## src/rtl/fetch_unit_pkg.sv

```systemverilog
// Shared fetch-stage definitions: canonical NOP encoding, opcode fields and the fetch FSM state type.
package fetch_unit_pkg;

  localparam logic [6:0] OPC_OP_IMM  = 7'b0010011;
  localparam logic [2:0] FUNCT3_ADDI = 3'b000;

  // addi x0, x0, 0
  localparam logic [31:0] NOP_INSTR = {12'd0, 5'd0, FUNCT3_ADDI, 5'd0, OPC_OP_IMM};

  typedef enum logic [1:0] {
    REQ   = 2'd0,
    WAIT  = 2'd1,
    HOLD  = 2'd2,
    DRAIN = 2'd3
  } fetch_state_t;

  function automatic logic instr_available(input fetch_state_t st, input logic rvalid);
    return ((st == WAIT) && rvalid) || (st == HOLD);
  endfunction

endpackage

```

## src/rtl/fetch_unit_if.sv

```systemverilog
// Bundle of hazard-control inputs, instruction-memory handshake and F/D outputs of the fetch stage.
interface fetch_unit_if #(
  parameter int XLEN = 32
);
  logic            pc_en_i;
  logic            f_d_en_i;
  logic            pcsrc_i;
  logic            flush_i;
  logic [XLEN-1:0] pc_target_i;

  logic            imem_req_o;
  logic [XLEN-1:0] imem_addr_o;
  logic            imem_ready_i;
  logic            imem_rvalid_i;
  logic [31:0]     imem_rdata_i;

  logic [31:0]     d_instr_o;
  logic [XLEN-1:0] d_pc_o;
  logic [XLEN-1:0] d_pc_plus4_o;
  logic            d_valid_o;
  logic            fetch_stall_o;

  modport master (
    input  pc_en_i, f_d_en_i, pcsrc_i, flush_i, pc_target_i,
    input  imem_ready_i, imem_rvalid_i, imem_rdata_i,
    output imem_req_o, imem_addr_o,
    output d_instr_o, d_pc_o, d_pc_plus4_o, d_valid_o, fetch_stall_o
  );

  modport slave (
    output pc_en_i, f_d_en_i, pcsrc_i, flush_i, pc_target_i,
    output imem_ready_i, imem_rvalid_i, imem_rdata_i,
    input  imem_req_o, imem_addr_o,
    input  d_instr_o, d_pc_o, d_pc_plus4_o, d_valid_o, fetch_stall_o
  );
endinterface

```

## src/rtl/fetch_unit_fd_pipe_reg.sv

```systemverilog
// F/D pipeline register: flush beats load, load beats bubble, and a disabled register holds everything.
module fd_pipe_reg
  import fetch_unit_pkg::*;
#(
  parameter int XLEN = 32
) (
  input  logic            clk,
  input  logic            rst,
  input  logic            en_i,
  input  logic            flush_i,
  input  logic            load_i,
  input  logic [31:0]     instr_i,
  input  logic [XLEN-1:0] pc_i,
  input  logic [XLEN-1:0] pc_plus4_i,
  output logic [31:0]     d_instr_o,
  output logic [XLEN-1:0] d_pc_o,
  output logic [XLEN-1:0] d_pc_plus4_o,
  output logic            d_valid_o
);

  logic [31:0]     instr_q, instr_d;
  logic [XLEN-1:0] pc_q, pc_d;
  logic [XLEN-1:0] pc_plus4_q, pc_plus4_d;
  logic            valid_q, valid_d;

  // Bubbles and flushes only replace the instruction; the PC fields keep their last real values.
  always_comb begin
    instr_d    = instr_q;
    pc_d       = pc_q;
    pc_plus4_d = pc_plus4_q;
    valid_d    = valid_q;
    if (flush_i) begin
      instr_d = NOP_INSTR;
      valid_d = 1'b0;
    end else if (en_i && load_i) begin
      instr_d    = instr_i;
      pc_d       = pc_i;
      pc_plus4_d = pc_plus4_i;
      valid_d    = 1'b1;
    end else if (en_i) begin
      instr_d = NOP_INSTR;
      valid_d = 1'b0;
    end
  end

  always_ff @(posedge clk) begin
    if (rst) begin
      instr_q    <= NOP_INSTR;
      pc_q       <= '0;
      pc_plus4_q <= '0;
      valid_q    <= 1'b0;
    end else begin
      instr_q    <= instr_d;
      pc_q       <= pc_d;
      pc_plus4_q <= pc_plus4_d;
      valid_q    <= valid_d;
    end
  end

  assign d_instr_o    = instr_q;
  assign d_pc_o       = pc_q;
  assign d_pc_plus4_o = pc_plus4_q;
  assign d_valid_o    = valid_q;

endmodule

```

## src/rtl/fetch_unit.sv

```systemverilog
// Instruction-fetch stage: owns the PC, keeps one instruction-memory request in flight and feeds F/D.
module fetch_unit
  import fetch_unit_pkg::*;
#(
  parameter int              XLEN     = 32,
  parameter logic [XLEN-1:0] RESET_PC = '0
) (
  input logic          clk,
  input logic          rst,
  fetch_unit_if.master bus
);

  fetch_state_t    state_q, state_d;
  logic [XLEN-1:0] pc_q, pc_d;
  logic [XLEN-1:0] pc_plus4;
  logic [31:0]     hold_q, hold_d;
  logic [31:0]     avail_instr;
  logic            available;
  logic            consume;

  assign pc_plus4    = pc_q + XLEN'(4);
  assign available   = instr_available(state_q, bus.imem_rvalid_i);
  assign avail_instr = (state_q == HOLD) ? hold_q : bus.imem_rdata_i;
  assign consume     = available & bus.f_d_en_i & bus.pc_en_i & ~bus.pcsrc_i & ~bus.flush_i;

  // A redirect always wins over sequential advance; a response racing a redirect is discarded.
  always_comb begin
    state_d = state_q;
    hold_d  = hold_q;
    pc_d    = pc_q;
    if (bus.pcsrc_i) begin
      pc_d = bus.pc_target_i;
    end else if (consume) begin
      pc_d = pc_plus4;
    end
    case (state_q)
      REQ: begin
        if (bus.imem_ready_i) begin
          state_d = bus.pcsrc_i ? DRAIN : WAIT;
        end
      end
      WAIT: begin
        if (bus.pcsrc_i) begin
          state_d = bus.imem_rvalid_i ? REQ : DRAIN;
        end else if (bus.imem_rvalid_i) begin
          if (consume) begin
            state_d = REQ;
          end else begin
            hold_d  = bus.imem_rdata_i;
            state_d = HOLD;
          end
        end
      end
      HOLD: begin
        if (bus.pcsrc_i || consume) begin
          state_d = REQ;
        end
      end
      DRAIN: begin
        if (bus.imem_rvalid_i) begin
          state_d = REQ;
        end
      end
      default: state_d = REQ;
    endcase
  end

  always_ff @(posedge clk) begin
    if (rst) begin
      state_q <= REQ;
      pc_q    <= RESET_PC;
      hold_q  <= NOP_INSTR;
    end else begin
      state_q <= state_d;
      pc_q    <= pc_d;
      hold_q  <= hold_d;
    end
  end

  assign bus.imem_req_o    = (state_q == REQ) & ~rst;
  assign bus.imem_addr_o   = pc_q;
  assign bus.fetch_stall_o = ~available;

  fd_pipe_reg #(
    .XLEN(XLEN)
  ) u_fd_pipe_reg (
    .clk         (clk),
    .rst         (rst),
    .en_i        (bus.f_d_en_i),
    .flush_i     (bus.flush_i),
    .load_i      (consume),
    .instr_i     (avail_instr),
    .pc_i        (pc_q),
    .pc_plus4_i  (pc_plus4),
    .d_instr_o   (bus.d_instr_o),
    .d_pc_o      (bus.d_pc_o),
    .d_pc_plus4_o(bus.d_pc_plus4_o),
    .d_valid_o   (bus.d_valid_o)
  );

endmodule

```

## src/flat_wrapper.sv

```systemverilog
// flat-port wrapper written by rule: the top's interface ports become plain ports
module fetch_unit_flat import fetch_unit_pkg::*;
#(
  parameter int              XLEN     = 32,
  parameter logic [XLEN-1:0] RESET_PC = '0
)
  (clk, rst, bus_pc_en_i, bus_f_d_en_i, bus_pcsrc_i, bus_flush_i, bus_pc_target_i, bus_imem_ready_i, bus_imem_rvalid_i, bus_imem_rdata_i, bus_imem_req_o, bus_imem_addr_o, bus_d_instr_o, bus_d_pc_o, bus_d_pc_plus4_o, bus_d_valid_o, bus_fetch_stall_o);
  fetch_unit_if #(.XLEN(XLEN)) bus_i ();
  input logic clk;
  input logic rst;
  input wire logic [$bits(bus_i.pc_en_i)-1:0] bus_pc_en_i;
  input wire logic [$bits(bus_i.f_d_en_i)-1:0] bus_f_d_en_i;
  input wire logic [$bits(bus_i.pcsrc_i)-1:0] bus_pcsrc_i;
  input wire logic [$bits(bus_i.flush_i)-1:0] bus_flush_i;
  input wire logic [$bits(bus_i.pc_target_i)-1:0] bus_pc_target_i;
  input wire logic [$bits(bus_i.imem_ready_i)-1:0] bus_imem_ready_i;
  input wire logic [$bits(bus_i.imem_rvalid_i)-1:0] bus_imem_rvalid_i;
  input wire logic [$bits(bus_i.imem_rdata_i)-1:0] bus_imem_rdata_i;
  output wire logic [$bits(bus_i.imem_req_o)-1:0] bus_imem_req_o;
  output wire logic [$bits(bus_i.imem_addr_o)-1:0] bus_imem_addr_o;
  output wire logic [$bits(bus_i.d_instr_o)-1:0] bus_d_instr_o;
  output wire logic [$bits(bus_i.d_pc_o)-1:0] bus_d_pc_o;
  output wire logic [$bits(bus_i.d_pc_plus4_o)-1:0] bus_d_pc_plus4_o;
  output wire logic [$bits(bus_i.d_valid_o)-1:0] bus_d_valid_o;
  output wire logic [$bits(bus_i.fetch_stall_o)-1:0] bus_fetch_stall_o;
  assign bus_i.pc_en_i = bus_pc_en_i;
  assign bus_i.f_d_en_i = bus_f_d_en_i;
  assign bus_i.pcsrc_i = bus_pcsrc_i;
  assign bus_i.flush_i = bus_flush_i;
  assign bus_i.pc_target_i = bus_pc_target_i;
  assign bus_i.imem_ready_i = bus_imem_ready_i;
  assign bus_i.imem_rvalid_i = bus_imem_rvalid_i;
  assign bus_i.imem_rdata_i = bus_imem_rdata_i;
  assign bus_imem_req_o = bus_i.imem_req_o;
  assign bus_imem_addr_o = bus_i.imem_addr_o;
  assign bus_d_instr_o = bus_i.d_instr_o;
  assign bus_d_pc_o = bus_i.d_pc_o;
  assign bus_d_pc_plus4_o = bus_i.d_pc_plus4_o;
  assign bus_d_valid_o = bus_i.d_valid_o;
  assign bus_fetch_stall_o = bus_i.fetch_stall_o;
  fetch_unit #(.XLEN(XLEN), .RESET_PC(RESET_PC)) u_core (.clk(clk), .rst(rst), .bus(bus_i));
endmodule
```

## config.mk

```make
export PLATFORM = ihp-sg13g2
export DESIGN_NAME = fetch_unit_flat
export DESIGN_NICKNAME = d
export VERILOG_FILES = /design/src/rtl/fetch_unit_pkg.sv /design/src/rtl/fetch_unit_if.sv /design/src/rtl/fetch_unit_fd_pipe_reg.sv /design/src/rtl/fetch_unit.sv /design/src/flat_wrapper.sv
export SDC_FILE = /design/constraint.sdc
export NUM_CORES = 1
export LEC_CHECK = 0
export BUFFER_PORTS_ARGS = -buffer_cell sg13g2_buf_1
export CAP_MARGIN = 20
export CORE_ASPECT_RATIO = 1.2
export CORE_UTILIZATION = 55
export DETAILED_ROUTE_END_ITERATION = 8
export MAX_ROUTING_LAYER = Metal4
export PLACE_DENSITY = 0.82
export SLEW_MARGIN = 0
export SYNTH_ARGS = -nofsm -noshare
export SYNTH_HDL_FRONTEND = slang
export SYNTH_SLANG_ARGS = --single-unit
```

## constraint.sdc

```tcl
create_clock -name clk -period 3.9 [get_ports clk]
set_clock_uncertainty 0.1 [all_clocks]
set_input_delay 0.39 -clock clk [delete_from_list [all_inputs] [get_ports clk]]
set_output_delay 0.39 -clock clk [all_outputs]
set_load 0.03 [all_outputs]
```

-- Yosys cells after proc, flatten, opt, wreduce, memory -nomap -nowiden
Index checks and enable logic that the tools add are counted.
- memories: 0
- bits in registers: 163
- memory bits (read-only): 0
- bits in writable memories: 0
- bits in latches: 0
- input bits: 72
- reductions and logical operators: 11
- shifts and indexed selects: 0
- equality and inequality tests: 7
- muxes and demuxes: 16
- multiply operators: 0
- order comparisons: 0
- div/mod/pow operators: 0
- bitwise logic cells: 10
- add/sub/neg operators: 1
- operators by type and width (operator ; number):
    32-bit 2-to-1 mux ; 5
    32-bit by 3-bit adder with 32-bit output (second input constant) ; 1
    2-bit 2-to-1 mux ; 8
    2-bit case mux with 4 select lines ; 1
    4-bit AND reduction ; 2
    2-bit inequality test (second input constant) ; 3
    1-bit AND ; 5
    1-bit inverter ; 5
    2-bit == test (second input constant) ; 2
    2-bit nonzero test ; 2
    3-bit inequality test (second input constant) ; 1
    2-bit by 1-bit == test with 1-bit output (second input constant) ; 1
    1-bit logical AND ; 2
    2-bit zero test ; 1
    1-bit logical OR ; 2
    1-bit 2-to-1 mux ; 2
    2-bit AND reduction ; 1
    2-bit OR reduction ; 1

-- Depth between registers and ports, before layout
Gate-level depths: netlist (run 1).
- word-level depth: 11
- depth in mapped cells: 11

-- Cells and area by module
A second synthesis (run 1) with hierarchy kept.
- cells, all modules: 969
- area total of the unflattened synthesis: 16853.1 um^2
- by module, submodules not included (module ; area each (um^2) ; cells an instance ; instances):
    fd_pipe_reg ; 8643.8 ; 429 ; 1
    fetch_unit ; 8209.3 ; 540 ; 1

-- Worst setup path before layout (run 1)
No wires, ideal clock.
- path kind: flip-flop to flip-flop
- start point: reg u_core.pc_q[13] (netlist: u_core.bus.imem_addr_o[13])
- end point: reg u_core.pc_q[29] (netlist: u_core.bus.imem_addr_o[29])
- path buffers: 3
- cell stages (with the launch flop): 9
- slack: 2.313 ns
- setup time: 0.129 ns
- data required time: 3.671 ns
- period minus slack after synthesis: 1.587 ns
- arrival: 1.359 ns
- path through: dfrbpq_1 > buf_8 > and4_1 > buf_8 > nand4_1 > buf_4 > nor4_2 > mux2_1 > nor3_1
- word-level cells in the longest chain between the ends: 3
- RTL lines (element ; line ; text):
    start, declared ; fetch_unit.sv:14 ; logic [XLEN-1:0] pc_q, pc_d;
    start signal, assigned ; fetch_unit.sv:75 ; pc_q <= pc_d;
    32-bit by 3-bit adder with 32-bit output ; fetch_unit.sv:21 ; assign pc_plus4 = pc_q + XLEN'(4);
    32-bit 2-to-1 mux ; fetch_unit.sv:33 ; end else if (consume) begin
    32-bit 2-to-1 mux ; fetch_unit.sv:31 ; if (bus.pcsrc_i) begin
Every way passes these cells. The select of a mux whose other input is x is not followed.
A chain may end at the register's enable or synchronous reset.

-- Worst setup path after layout (run 1)
- start point: reg u_core.state_q[0]
- end point: reg u_core.u_fd_pipe_reg.pc_q[30] (netlist: u_core.u_fd_pipe_reg.d_pc_o[30])
- word-level cells in the longest chain between the ends: 9
- elaborated cells between the ends (all ways): 10
- classes of those cells: eq/ne (2); bitwise (4); reduce/logical (4)
- RTL lines (element ; line ; text):
    start, declared ; fetch_unit.sv:13 ; fetch_state_t state_q, state_d;
    start signal, assigned ; fetch_unit.sv:74 ; state_q <= state_d;
    2-bit by 1-bit == test with 1-bit output ; fetch_unit_pkg.sv:18 ; return ((st == WAIT) && rvalid) || (st == HOLD);
    1-bit logical AND ; fetch_unit_pkg.sv:18 ;
    1-bit logical OR (*) ; fetch_unit_pkg.sv:18 ;
    1-bit AND (*) (4 in series) ; fetch_unit.sv:24 ; assign consume = available & bus.f_d_en_i & bus.pc_en_i & ~bus.pcsrc_i & ~bus.flush_i;
    1-bit logical AND (*) ; fetch_unit_fd_pipe_reg.sv:35 ; end else if (en_i && load_i) begin
    2-bit AND reduction (no source line) (*) ; n/a ;
    end signal, assigned ; fetch_unit_fd_pipe_reg.sv:54 ; pc_q <= pc_d;
    end, declared ; fetch_unit_fd_pipe_reg.sv:22 ; logic [XLEN-1:0] pc_q, pc_d;
Every way passes the cells marked *; elsewhere a longest branch is shown, timed or not.

==> results of run 1 <==
sequential cells by signal (all words and copies together), names as in the netlist:
name and count:
u_core.bus.imem_addr_o 32, u_core.hold_q 32, u_core.state_q 2, u_core.u_fd_pipe_reg.d_instr_o 32, u_core.u_fd_pipe_reg.d_pc_o 32, u_core.u_fd_pipe_reg.d_pc_plus4_o 30, u_core.u_fd_pipe_reg.d_valid_o 1
routing by layer:
layer,vias to the layer above,global-route usage,part of all wire
Metal1,3801,-,-
Metal2,3256,0.270,0.54
Metal3,159,0.167,0.44
Metal4,0,0,0.024
Metal5,-,-,0
how the worst max path moves through the flow:
stage | to | slack, ns | depth (start not counted) | start
2_1_floorplan | u_core.bus.imem_addr_o[29]$_SDFFE_PP0P_ | 2.31 | 8 | u_core.bus.imem_addr_o[13]$_SDFFE_PP0P_
3_3_place_gp | u_core.u_fd_pipe_reg.d_pc_o[29]$_SDFFE_PP0P_ | 1.57 | 10 | bus_f_d_en_i
3_5_place_dp | u_core.u_fd_pipe_reg.d_pc_o[28]$_SDFFE_PP0P_ | 1.46 | 10 | bus_f_d_en_i
4_1_cts | u_core.u_fd_pipe_reg.d_pc_o[28]$_SDFFE_PP0P_ | 1.63 | 9 | u_core.state_q[0]$_SDFFE_PP0P_
5_1_grt | u_core.u_fd_pipe_reg.d_pc_o[29]$_SDFFE_PP0P_ | 1.38 | 9 | u_core.state_q[0]$_SDFFE_PP0P_
6_report | u_core.u_fd_pipe_reg.d_pc_o[30]$_SDFFE_PP0P_ | 1.60 | 9 | u_core.state_q[0]$_SDFFE_PP0P_
Yosys cell counts (all sizes together):
| cell | count | area, um2 |
|---|---|---|
| buf | 100 | 998 |
| xnor2 | 40 | 581 |
| nand2b | 3 | 27.2 |
| and4 | 4 | 58.1 |
| or3 | 1 | 12.7 |
| nor2b | 7 | 63.5 |
| xor2 | 4 | 58.1 |
| or2 | 3 | 27.2 |
| and2 | 7 | 63.5 |
| and3 | 5 | 63.5 |
| a21oi | 105 | 953 |
| a221oi | 2 | 29.0 |
| nand2 | 151 | 1100 |
| nor4 | 15 | 207 |
| o21ai | 47 | 426 |
| dfrbpq | 161 | 7890 |
| nor3 | 36 | 341 |
| mux2 | 37 | 671 |
| tiehi | 1 | 7.26 |
| inv | 14 | 76.2 |
| nand3 | 21 | 191 |
| nand3b | 5 | 63.5 |
| a21o | 2 | 25.4 |
| nor2 | 87 | 635 |
| a22oi | 32 | 347 |
| nand4 | 11 | 120 |
cell type report:
class                   count  area share
repair buffers            287       0.111
inverters                  14     0.00406
flip-flops and latches    161       0.420
clock buffers              49      0.0801
tie cells                 161      0.0622
clock inverters             1    0.000290
multi-input cells         625       0.323
power by group through the flow:
| stage | logic (mW) | registers (mW) | clock network, mW |
|---|---|---|---|
| final | 0.228 | 2.30 | 1.76 |
| after global routing | 0.254 | 2.31 | 1.85 |
| after CTS | 0.226 | 2.30 | 1.78 |
| after detailed placement | 0.225 | 2.32 | 0 |
| after global placement | 0.221 | 2.32 | 0 |
| after floorplan | 0.154 | 2.33 | 0 |
worst max-delay path, cell delays in order (launching register included):
cell,delay (ns)
sg13g2_dfrbpq_1,0.23
sg13g2_nand2b_1,0.28
sg13g2_a21o_1,0.26
sg13g2_nor2_1,0.36
sg13g2_buf_1,0.24
sg13g2_buf_1,0.16
sg13g2_buf_1,0.18
sg13g2_buf_1,0.19
sg13g2_nand2_1,0.08
sg13g2_a21oi_1,0.07
metrics by stage:
step | worst slack (ns) | cells | instance area [um2] | total power [mW] | utilization
detailed placement | 1.46 | 1248 | 17300 | 2.55 | 0.647
finish | 1.60 | 1298 | 18800 | 4.29 | 0.704
global placement | 1.57 | 1248 | 17300 | 2.54 | 0.647
global route | 1.38 | 1298 | 18800 | 4.41 | 0.704
CTS | 1.63 | 1298 | 18800 | 4.31 | 0.704
floorplan | 2.31 | 1061 | 16200 | 2.48 | -
placed cells by master (no fill, tap or decap):
master / instances
sg13g2_buf_8: 33
sg13g2_nand3b_1: 5
sg13g2_and2_1: 7
sg13g2_inv_1: 15
sg13g2_nand2_1: 151
sg13g2_nor4_2: 4
sg13g2_nand4_1: 11
sg13g2_xor2_1: 4
sg13g2_a21oi_1: 105
sg13g2_dfrbpq_1: 161
sg13g2_nor3_2: 2
sg13g2_nand2b_1: 3
sg13g2_and3_1: 5
sg13g2_nor3_1: 34
sg13g2_a22oi_1: 32
sg13g2_tiehi: 161
sg13g2_nand3_1: 21
sg13g2_or3_1: 1
sg13g2_xnor2_1: 40
sg13g2_o21ai_1: 47
sg13g2_nor2b_1: 7
sg13g2_mux2_1: 37
sg13g2_buf_1: 287
sg13g2_and4_1: 4
sg13g2_a221oi_1: 2
sg13g2_or2_1: 3
sg13g2_nor2_2: 1
sg13g2_a21o_1: 2
sg13g2_nor2_1: 86
sg13g2_nor4_1: 11
sg13g2_buf_16: 16
kinds of logic (layout without fill, tap and decap cells):
| family | after synthesis | count (layout) |
|---|---|---|
| other | 1 | 161 |
| DFF | 161 | 161 |
| AOI/OAI and AO/OA | 188 | 188 |
| muxes | 37 | 37 |
| xor gates and xnor gates | 44 | 44 |
| and+or+nand+nor | 356 | 356 |
| buffers and inverters | 114 | 351 |
==> summary by stage, run 1 <==
Run status
The flow ran to the end, but the final reports show violations. The checks that failed: fanout limit.

Clocking
The TritonCTS clock tree is built. The buffer levels on the longest clock path is 3. Clock latency on the worst-skew pair, taken at its later pin, is 0.37 ns. Clock-pin slew was measured on the worst setup and hold paths at 0.03 ns. Clock tree synthesis selected as its root buffer the cell sg13g2_buf_8. The number of hold buffers added after cts is 0. The depth of the CTS H-tree is 5.

The number of clock sinks is 161. The buffers inserted during post-CTS setup optimization is 0. In this run, post-CTS repair resized a total of 0 instances.

The number of CTS-inserted buffers is 49.

Floorplanning
The I/O pin total is 203. The chip height is 216 um. The initial utilization of the core area, before any placement, comes to 0.563.

The floorplan die width is 186 um. The die covers 40200 um2. In this run the core area contains 47 standard-cell rows. The area of the placeable core is 26700 um2. For this floorplan the total number of well-tap instances is 0.

Hold path
The number of cells on the worst hold path is 3. The worst hold path begins at bus_pc_target_i[8]. The type of the worst min-delay path is in2reg.

The terminating pin of the worst hold path is u_core.bus.imem_addr_o[8]$_SDFFE_PP0P_.

Routing
Summed over all nets, wire length on Metal4 after detailed routing comes to 783 um. The post-route Metal2 wirelength is 17300 um. The number of DRC violations after detailed-routing iteration 0 is 323.

Across all layers, the routed design uses 7216 vias. The count of TritonRoute iterations in the first routing pass is 5. For this block, the routed nets add up to 32200 um of wire.

The length of routed Metal3 wiring is 14200 um. The count of nets left with antenna violations once routing finished came out at 0. After detailed routing, the average wire length per cell comes to 24.8 um.

The final routed DRC violation total is 0. Using the TritonRoute via totals, the vias-per-cell ratio works out to 5.56.

Logic synthesis
Of the total synthesized cell area, the portion taken by XOR and XNOR cells is 0.0425. Counting flops and latches in the post-synthesis netlist gives 161. The dominant combinational cell family by area after synthesis is simple AND/OR/NAND/NOR gates. In this run, distinct cell masters in the synthesized netlist total 32. Synthesis produced a netlist whose cell count is 901.

The number of warnings reported in the yosys synthesis log is 1. The simple logic cell fraction of the synthesized area is 0.198. The proportion of synthesized chip area in sequential cells is 0.525. The area of the mapped netlist is 15000 um2. The multiplexer fraction of the synthesized cell area is 0.0447. The synthesized-area fraction occupied by ao, oa, aoi and oai cells is 0.118. Averaged over all synthesized cells, the footprint is 16.7 um2.

Power
The reported leakage power is 595 nW. The sequential share of power is 0.537. Dividing total power by cell area gives a power density of 228 nW/um2.

The combinational share of power is 0.053. In this run the power spent charging and discharging nets is 0.720 mW. The switching power share of the total is 0.168. The peak supply drop is 2.16 mV. The internal power contribution is 3.57 mW. The clock share of power is 0.410.

Global routing
For this run the aggregate overflow at the end of global routing stands at 0. Across every metal layer, demand over resource in global routing totals 0.147. The via count of the first global-routing pass is 7397. The first global-routing pass estimated 50200 um of wire. Entering global routing, the biggest net connects 17 pins. The number of antenna violations at the first check in global routing came to 0.

Timing
Setup violations remaining at the end of the flow were counted as 0. The final worst hold slack is 0.0803 ns. The max-fanout violation count is 1. Of the available clock period, the critical path in the final layout requires 0.589. The relative max-transition margin is 0.813. The time the final worst path needs with I/O delays and setup is 2.30 ns. The number of endpoints with negative hold slack in the final report came to 0. Summed over all failing endpoints, the final setup total negative slack is 0 ns.

Setup repair after global routing left no endpoint under its margin. The number of pins with negative max-slew slack in the final report is 0. The pin slew with the least headroom to its limit is 0.469 ns.

The highest attainable clock frequency is 0.435 GHz.

Placement
The number of port buffers is 202. After legalization and detailed placement, the total HPWL measured 25300 um. The placer's final routability congestion estimate is 0.682.

Worst setup path
The critical register-to-register path startpoint is u_core.state_q[0]$_SDFFE_PP0P_. The endpoint of the most critical register-to-register path is u_core.u_fd_pipe_reg.d_pc_o[30]$_SDFFE_PP0P_. The worst setup path is captured at a register. The minimum setup slack among reg-to-reg paths is 1.60 ns. Counting cells, the worst reg-to-reg path comes to 9. The signal arrival time at the worst endpoint is 2.44 ns. The sort of element at the start of the critical path is a register.

The worst setup path is of the reg2reg kind. The required arrival time at the worst endpoint is 4.04 ns. Along the worst path, the maximum fanout reaches 8.

Layout
The area of the multi-input gates is 6060 um2. The total inserted antenna cells is 0. The share of layout cells above drive strength 1 is 0.0431. The count of nets after finishing is 1371. Summing all flip-flop and latch instances after layout gives 7890 um2. Compared with the post-synthesis result, the final layout area differs by 25.0%. The filler cell count is 1249.

Job
The count of maximum capacitance violations is 0.
Note: power is estimated with default switching activity, not from simulation.
==> inputs of run 2 (changes only) <==
==> constraint.sdc (replaced) <==
create_clock -name clk -period 2.2 [get_ports clk]
set_clock_uncertainty 0.1 [all_clocks]
set_input_delay 0.22 -clock clk [delete_from_list [all_inputs] [get_ports clk]]
set_output_delay 0.22 -clock clk [all_outputs]
set_load 0.03 [all_outputs]
==> run 2 against run 1 <==
  * The run still ends with fanout limit unresolved
  * Highest routed layer unchanged
  * Largest power group unchanged
  * Sequential share of layout area shrank 2.3 points
  * Clock power grew 78%
  * Combinational power grew 110%
  * Setup slack lost 1.3 ns
  * Cell count grew 5.5%
  * Critical endpoint is now u_core.u_fd_pipe_reg.d_instr_o[8]$_SDFFE_PP0P_
==> summary by stage, run 2 (same netlist as run 1, synthesis figures left out) <==
Clocking
The number of clock sinks was 161 (unchanged). The buffer levels on the longest clock path is 3 (unchanged). The cell sitting at the root of the clock tree is a sg13g2_buf_8. The clock network latency to the later pin of the worst-skew pair was 0.37 ns (about the same).

The TritonCTS clock tree is built. The clock slew at the register clock pins of the worst setup and hold paths is 0.03 ns (about the same). The depth of the CTS H-tree is 5 (unchanged). The number of CTS-inserted buffers is 49 (unchanged).

Placement
The number of port buffers was 202 (unchanged). The placed wire-length estimate after detailed placement is 25600 um (+1.0%). The post-placement setup slack came to 0.354 ns (-1.11 ns). The placer's final routability congestion estimate came to 0.693 (+1.7%). The cell count after placement is 1257 (+0.72%).

Global routing
The global-route usage over all layers came to 0.164 (+0.0166). The wire length of the first global-routing pass is 56000 um (+12%). The via count of the first global-routing pass is 7953 (+7.5%). The global-route congestion overflow total is 0 (unchanged). The number of antenna violations at the first check in global routing is 0 (unchanged). The largest net degree at the start of global routing came to 17 (unchanged).

Timing
The post-route worst setup slack came to 0.317 ns (-1.29 ns). The period utilization is 0.856. The pin slew with the least headroom to its limit came to 0.370 ns (-0.0983 ns). The setup TNS after final layout is 0 ns (unchanged). The setup-violating endpoint count in the final report is 0 (unchanged).

Timing would allow up to 0.531 GHz. Setup repair after global routing left no endpoint under its margin. The number of pins with negative max-slew slack in the final report was 0 (unchanged).

The number of endpoints with negative hold slack in the final report came to 0 (unchanged). The max-fanout violation count is 1 (unchanged). The relative max-transition margin was 0.852 (+0.0392). Subtracting the final worst setup slack from the clock period gives 1.88 ns.

Floorplanning
The die footprint is 40200 um2 (unchanged). The I/O pin total is 203 (unchanged). The total number of tap cells is 0 (unchanged). The chip height was 216 um (unchanged). The floorplan die width is 186 um (unchanged). The area of the placeable core is 26700 um2 (unchanged). The number of cell rows is 47 (unchanged).

The starting density of the core is 0.563 (unchanged).

Layout
Leaving out fill and tap cells, the most frequent cells in the layout are sg13g2_buf_1, sg13g2_dfrbpq_1, sg13g2_tiehi, sg13g2_nand2_1, sg13g2_a21oi_1. The total inserted antenna cells is 0 (unchanged). The count of nets after finishing is 1443 (+5.3%). The most common library cell in the layout ignoring fill and taps is sg13g2_buf_1. The share of layout cells above drive strength 1 came to 0.0438 (+0.000652). The final non-filler cell total is 1370 (+5.5%).

The layout overhead on the synthesized area is 32.4%.

Power
The peak supply drop is 3.97 mV (+84%). The reported leakage power is 558 nW (-6.2%). The power per cell area is 388 nW/um2 (+70%).

Routing
The final routed DRC violation total is 0 (unchanged). The number of nets with antenna violations after routing was 0 (unchanged). The final wirelength is 36000 um (+12%).

The average wire per cell in the routed design was 26.3 um (+6.1%). The count of TritonRoute iterations in the first routing pass is 5 (unchanged). The detailed-route via count is 7763 (+7.6%).

The detailed-route vias per instance is 5.67 (+1.9%). The number of DRC violations after detailed-routing iteration 0 is 461 (+43%).

Worst setup path
The signal arrival time at the worst endpoint is 2.02 ns (-0.42 ns). The worst-path maximum fanout came to 8 (unchanged). The type of the setup path with the least slack is in2reg. The capturing element type of the critical path is a register.

The sort of element at the start of the critical path is an input port. The required arrival time at the worst endpoint is 2.34 ns (-1.70 ns).

Run status
The run finished, with violations left. The final reports fail on fanout limit.

Job
The count of maximum capacitance violations is 0 (unchanged).

Hold path
The type of the worst min-delay path is in2reg.
run 2: worst paths after layout:
kind,from,end,slack (ns),cells past startpoint
max,bus_flush_i,u_core.u_fd_pipe_reg.d_instr_o[8]$_SDFFE_PP0P_,0.32,10
min,bus_pc_target_i[31],u_core.bus.imem_addr_o[31]$_SDFFE_PP0P_,0.009,3
max reg2reg,u_core.state_q[0]$_SDFFE_PP0P_,u_core.u_fd_pipe_reg.d_instr_o[8]$_SDFFE_PP0P_,0.33,8
min reg2reg,u_core.u_fd_pipe_reg.d_pc_o[18]$_SDFFE_PP0P_,u_core.u_fd_pipe_reg.d_pc_o[18]$_SDFFE_PP0P_,0.19,2
run 2: stage by stage:
stage | instance area, um2 | hold WS, ns | power [mW] | util
5_1_grt | 19900 | 0.000928 | 7.91 | 0.745
4_1_cts | 19900 | 0.00701 | 7.69 | 0.745
3_3_place_gp | 17400 | 0.182 | 4.50 | 0.650
6_report | 19900 | 0.00934 | 7.71 | 0.745
2_1_floorplan | 16200 | 0.177 | 4.40 | -
3_5_place_dp | 17400 | 0.189 | 4.51 | 0.650
run 2: critical path, stage by stage:
cell and delay [ns]:
sg13g2_dlygate4sd3_1 0.36, sg13g2_buf_1 0.10, sg13g2_nand3b_1 0.20, sg13g2_a21o_1 0.25
sg13g2_nor2_1 0.20, sg13g2_buf_2 0.19, sg13g2_buf_4 0.14, sg13g2_buf_1 0.18
sg13g2_a22oi_1 0.10, sg13g2_nor2_1 0.09
run 2: cell type report:
class	instances	area [um2]
clock buffer	49	1500
sequential	161	7890
multi-input combinational	625	6060
clock inverter	1	5.44
inverter	14	76.2
tie	161	1170
timing repair buffer	359	3190
fill	1138	6800
run 2: per-layer routing:
metal / routed length (um) / global-route usage / up-vias
Metal5: 0 / - / -
Metal4: 1450 / 0.00419 / 0
Metal3: 14700 / 0.169 / 219
Metal2: 19900 / 0.317 / 3590
Metal1: - / - / 3954
run 2: power by group:
part / internal (mW) / total (mW) / switching [mW]
clock network: 2.16 / 3.14 / 0.984
registers: 4.03 / 4.08 / 0.0544
logic: 0.206 / 0.489 / 0.283
total: 6.39 / 7.71 / 1.32
run 2: timing repair:
item,in CTS,in global routing
endpoints found under the setup margin,0,0
gates resized for setup,0,0
hold buffers,63,0
hold endpoints to repair,63,0
setup buffers,0,0
==> inputs of run 3 (changes only) <==
--- a/config.mk
+++ b/config.mk
@@ -10,7 +10,6 @@
 export CORE_ASPECT_RATIO = 1.2
 export CORE_UTILIZATION = 55
 export DETAILED_ROUTE_END_ITERATION = 8
-export MAX_ROUTING_LAYER = Metal4
 export PLACE_DENSITY = 0.82
 export SLEW_MARGIN = 0
 export SYNTH_ARGS = -nofsm -noshare
==> run 3 against run 2 <==
  * The flow still finishes with violations (fanout limit)
  * Cell count did not move
  * Sequential share of layout area did not move
  * Flip-flop and latch count did not move
  * Via count rose by 0.37%
  * Hold slack improved by 0.0078 ns
  * Register-to-register slack barely moved
==> summary by stage, run 3 (same netlist as run 1, synthesis figures left out) <==
Run status
The final reports fail on fanout limit. The flow ran to the end, but the final reports show violations.

Power
The combinational share of power was 0.063 (about the same). The power per cell area is 387 nW/um2 (about the same). The net switching power figure is 1.31 mW (-0.48%). The sequential share of power is 0.530 (about the same).

The clock share of power is 0.407 (about the same). The total power consumption of the routed design is 7.70 mW (about the same). The reported leakage power is 558 nW (unchanged). The peak supply drop came to 3.98 mV (+0.21%).

The internal power contribution is 6.39 mW (unchanged). The switching power share of the total came to 0.171 (-0.000688).

Placement
The placed wire-length estimate after detailed placement was 25600 um (unchanged). The post-placement setup slack is 0.354 ns (unchanged). The placer's final routability congestion estimate is 0.553 (-20%). The cell count after placement is 1257 (unchanged). The number of port buffers is 202 (unchanged).

Routing
The count of TritonRoute iterations in the first routing pass came to 4 (-1). The detailed-route via count is 7792 (+0.37%). The number of DRC violations after detailed-routing iteration 0 came to 533 (+16%).

The post-route Metal2 wirelength is 19800 um (-0.29%). The final wirelength is 36000 um (-0.19%). The Metal4 wirelength from detailed routing was 1440 um (-0.62%). The number of nets with antenna violations after routing is 0 (unchanged).

The detailed-route vias per instance is 5.69 (+0.37%). The length of routed Metal3 wiring is 14700 um (about the same). The average wire per cell in the routed design is 26.3 um (-0.19%). The final routed DRC violation total is 0 (unchanged).

Global routing
The global-route usage over all layers is 0.119 (-0.0446). The number of antenna violations at the first check in global routing is 0 (unchanged). The via count of the first global-routing pass is 7887 (-0.83%). The global-route congestion overflow total is 0 (unchanged). The largest net degree at the start of global routing was 17 (unchanged).

The wire length of the first global-routing pass was 55900 um (-0.24%).

Timing
Setup repair after global routing left no endpoint under its margin. The pin slew with the least headroom to its limit was 0.369 ns (-0.00156 ns). The number of pins with negative max-slew slack in the final report was 0 (unchanged).

The setup-violating endpoint count in the final report is 0 (unchanged). The setup TNS after final layout came to 0 ns (unchanged). The max-fanout violation count was 1 (unchanged). The period utilization was 0.874 (+0.0180). The post-route worst setup slack came to 0.278 ns (-0.0396 ns).

The time the final worst path needs with I/O delays and setup is 1.92 ns (+0.0396 ns). The number of endpoints with negative hold slack in the final report is 0 (unchanged). The relative max-transition margin was 0.853 (about the same). The highest attainable clock frequency was 0.520 GHz (-2.1%).

Worst setup path
The depth of the worst register-to-register path was 8 (unchanged). The type of the setup path with the least slack is in2reg. The signal arrival time at the worst endpoint is 2.06 ns (+0.04 ns).

STA classifies the critical path endpoint as a register. The worst-path maximum fanout was 8 (unchanged). The worst setup path is launched from an input port. The required arrival time at the worst endpoint is 2.34 ns (about the same).

Clocking
The buffers inserted during post-CTS setup optimization came to 0 (unchanged). The number of CTS-inserted buffers is 49 (unchanged). The clock network latency to the later pin of the worst-skew pair was 0.37 ns (about the same). The buffer levels on the longest clock path is 3 (unchanged). The depth of the CTS H-tree is 5 (unchanged).

The number of clock sinks came to 161 (unchanged). The clock slew at the register clock pins of the worst setup and hold paths is 0.03 ns (about the same). Clock tree synthesis selected as its root buffer the cell sg13g2_buf_8.

TritonCTS built the clock tree.

Layout
Leaving out fill and tap cells, the most frequent cells in the layout are sg13g2_buf_1, sg13g2_dfrbpq_1, sg13g2_tiehi, sg13g2_nand2_1, sg13g2_a21oi_1. The most common library cell in the layout ignoring fill and taps is sg13g2_buf_1. The final core utilization was 0.745 (unchanged). The total inserted antenna cells is 0 (unchanged). The final non-filler cell total is 1370 (unchanged). The share of layout cells above drive strength 1 is 0.0438 (unchanged). The layout overhead on the synthesized area was 32.4% (unchanged). The count of nets after finishing is 1443 (unchanged).

Floorplanning
The die footprint is 40200 um2 (unchanged). The floorplan die width is 186 um (unchanged). The total number of tap cells was 0 (unchanged). The area of the placeable core came to 26700 um2 (unchanged). The chip height came to 216 um (unchanged). The starting density of the core is 0.563 (unchanged).

The number of cell rows is 47 (unchanged). The I/O pin total is 203 (unchanged).

Hold path
The number of cells on the worst hold path is 3 (unchanged). In this run the worst hold path is classified as in2reg.

Job
The count of maximum capacitance violations is 0 (unchanged).
-- run 3: cell counts in the layout (fill, tap and decap cells not counted) --
Identical to the previous run, type by type.
-- run 3: layout make-up --
type	count	area, um2
sequential	161	7890
clock buffer	49	1500
tie	161	1170
multi-input combinational	625	6060
inverter	14	76.2
fill	1138	6800
timing repair buffer	359	3190
clock inverter	1	5.44
-- run 3: stage by stage --
step                hold WS, ns  cell area (um2)
finish                   0.0171            19900
global route           0.000928            19900
CTS                     0.00701            19900
detailed placement        0.189            17400
global placement          0.182            17400
floorplan                 0.177            16200
-- run 3: final timing paths --
kind	start	to	slack (ns)
setup / recovery	bus_flush_i	u_core.u_fd_pipe_reg.d_instr_o[8]$_SDFFE_PP0P_	0.28
hold / removal	bus_pc_target_i[31]	u_core.bus.imem_addr_o[31]$_SDFFE_PP0P_	0.02
setup reg to reg	u_core.state_q[0]$_SDFFE_PP0P_	u_core.u_fd_pipe_reg.d_instr_o[8]$_SDFFE_PP0P_	0.32
hold reg to reg	u_core.u_fd_pipe_reg.d_pc_o[29]$_SDFFE_PP0P_	u_core.u_fd_pipe_reg.d_pc_o[29]$_SDFFE_PP0P_	0.19
-- run 3: power by group through the flow --
stage	Sequential (mW)	Combinational, mW	Clock, mW
2_1_floorplan	4.13	0.273	0
3_3_place_gp	4.11	0.394	0
3_5_place_dp	4.11	0.398	0
5_1_grt	4.09	0.533	3.29
4_1_cts	4.08	0.471	3.14
6_report	4.08	0.488	3.13
-- run 3: worst max-delay path, cell delays in order --
cell	delay, ns
sg13g2_dlygate4sd3_1	0.36
sg13g2_buf_1	0.10
sg13g2_nand3b_1	0.21
sg13g2_a21o_1	0.26
sg13g2_nor2_1	0.21
sg13g2_buf_2	0.19
sg13g2_buf_4	0.14
sg13g2_buf_1	0.18
sg13g2_a22oi_1	0.10
sg13g2_nor2_1	0.09
-- run 3: layer usage --
| metal | track usage | share of wire |
|---|---|---|
| Metal3 | 0.170 | 0.41 |
| Metal4 | 0.00429 | 0.040 |
| Metal2 | 0.316 | 0.55 |
| Metal5 | 0 | 0.000083 |
-- run 3: repair_timing --
action	CTS	global route
hold endpoints to repair	63	0
hold buffers	63	0
resized for setup	0	0
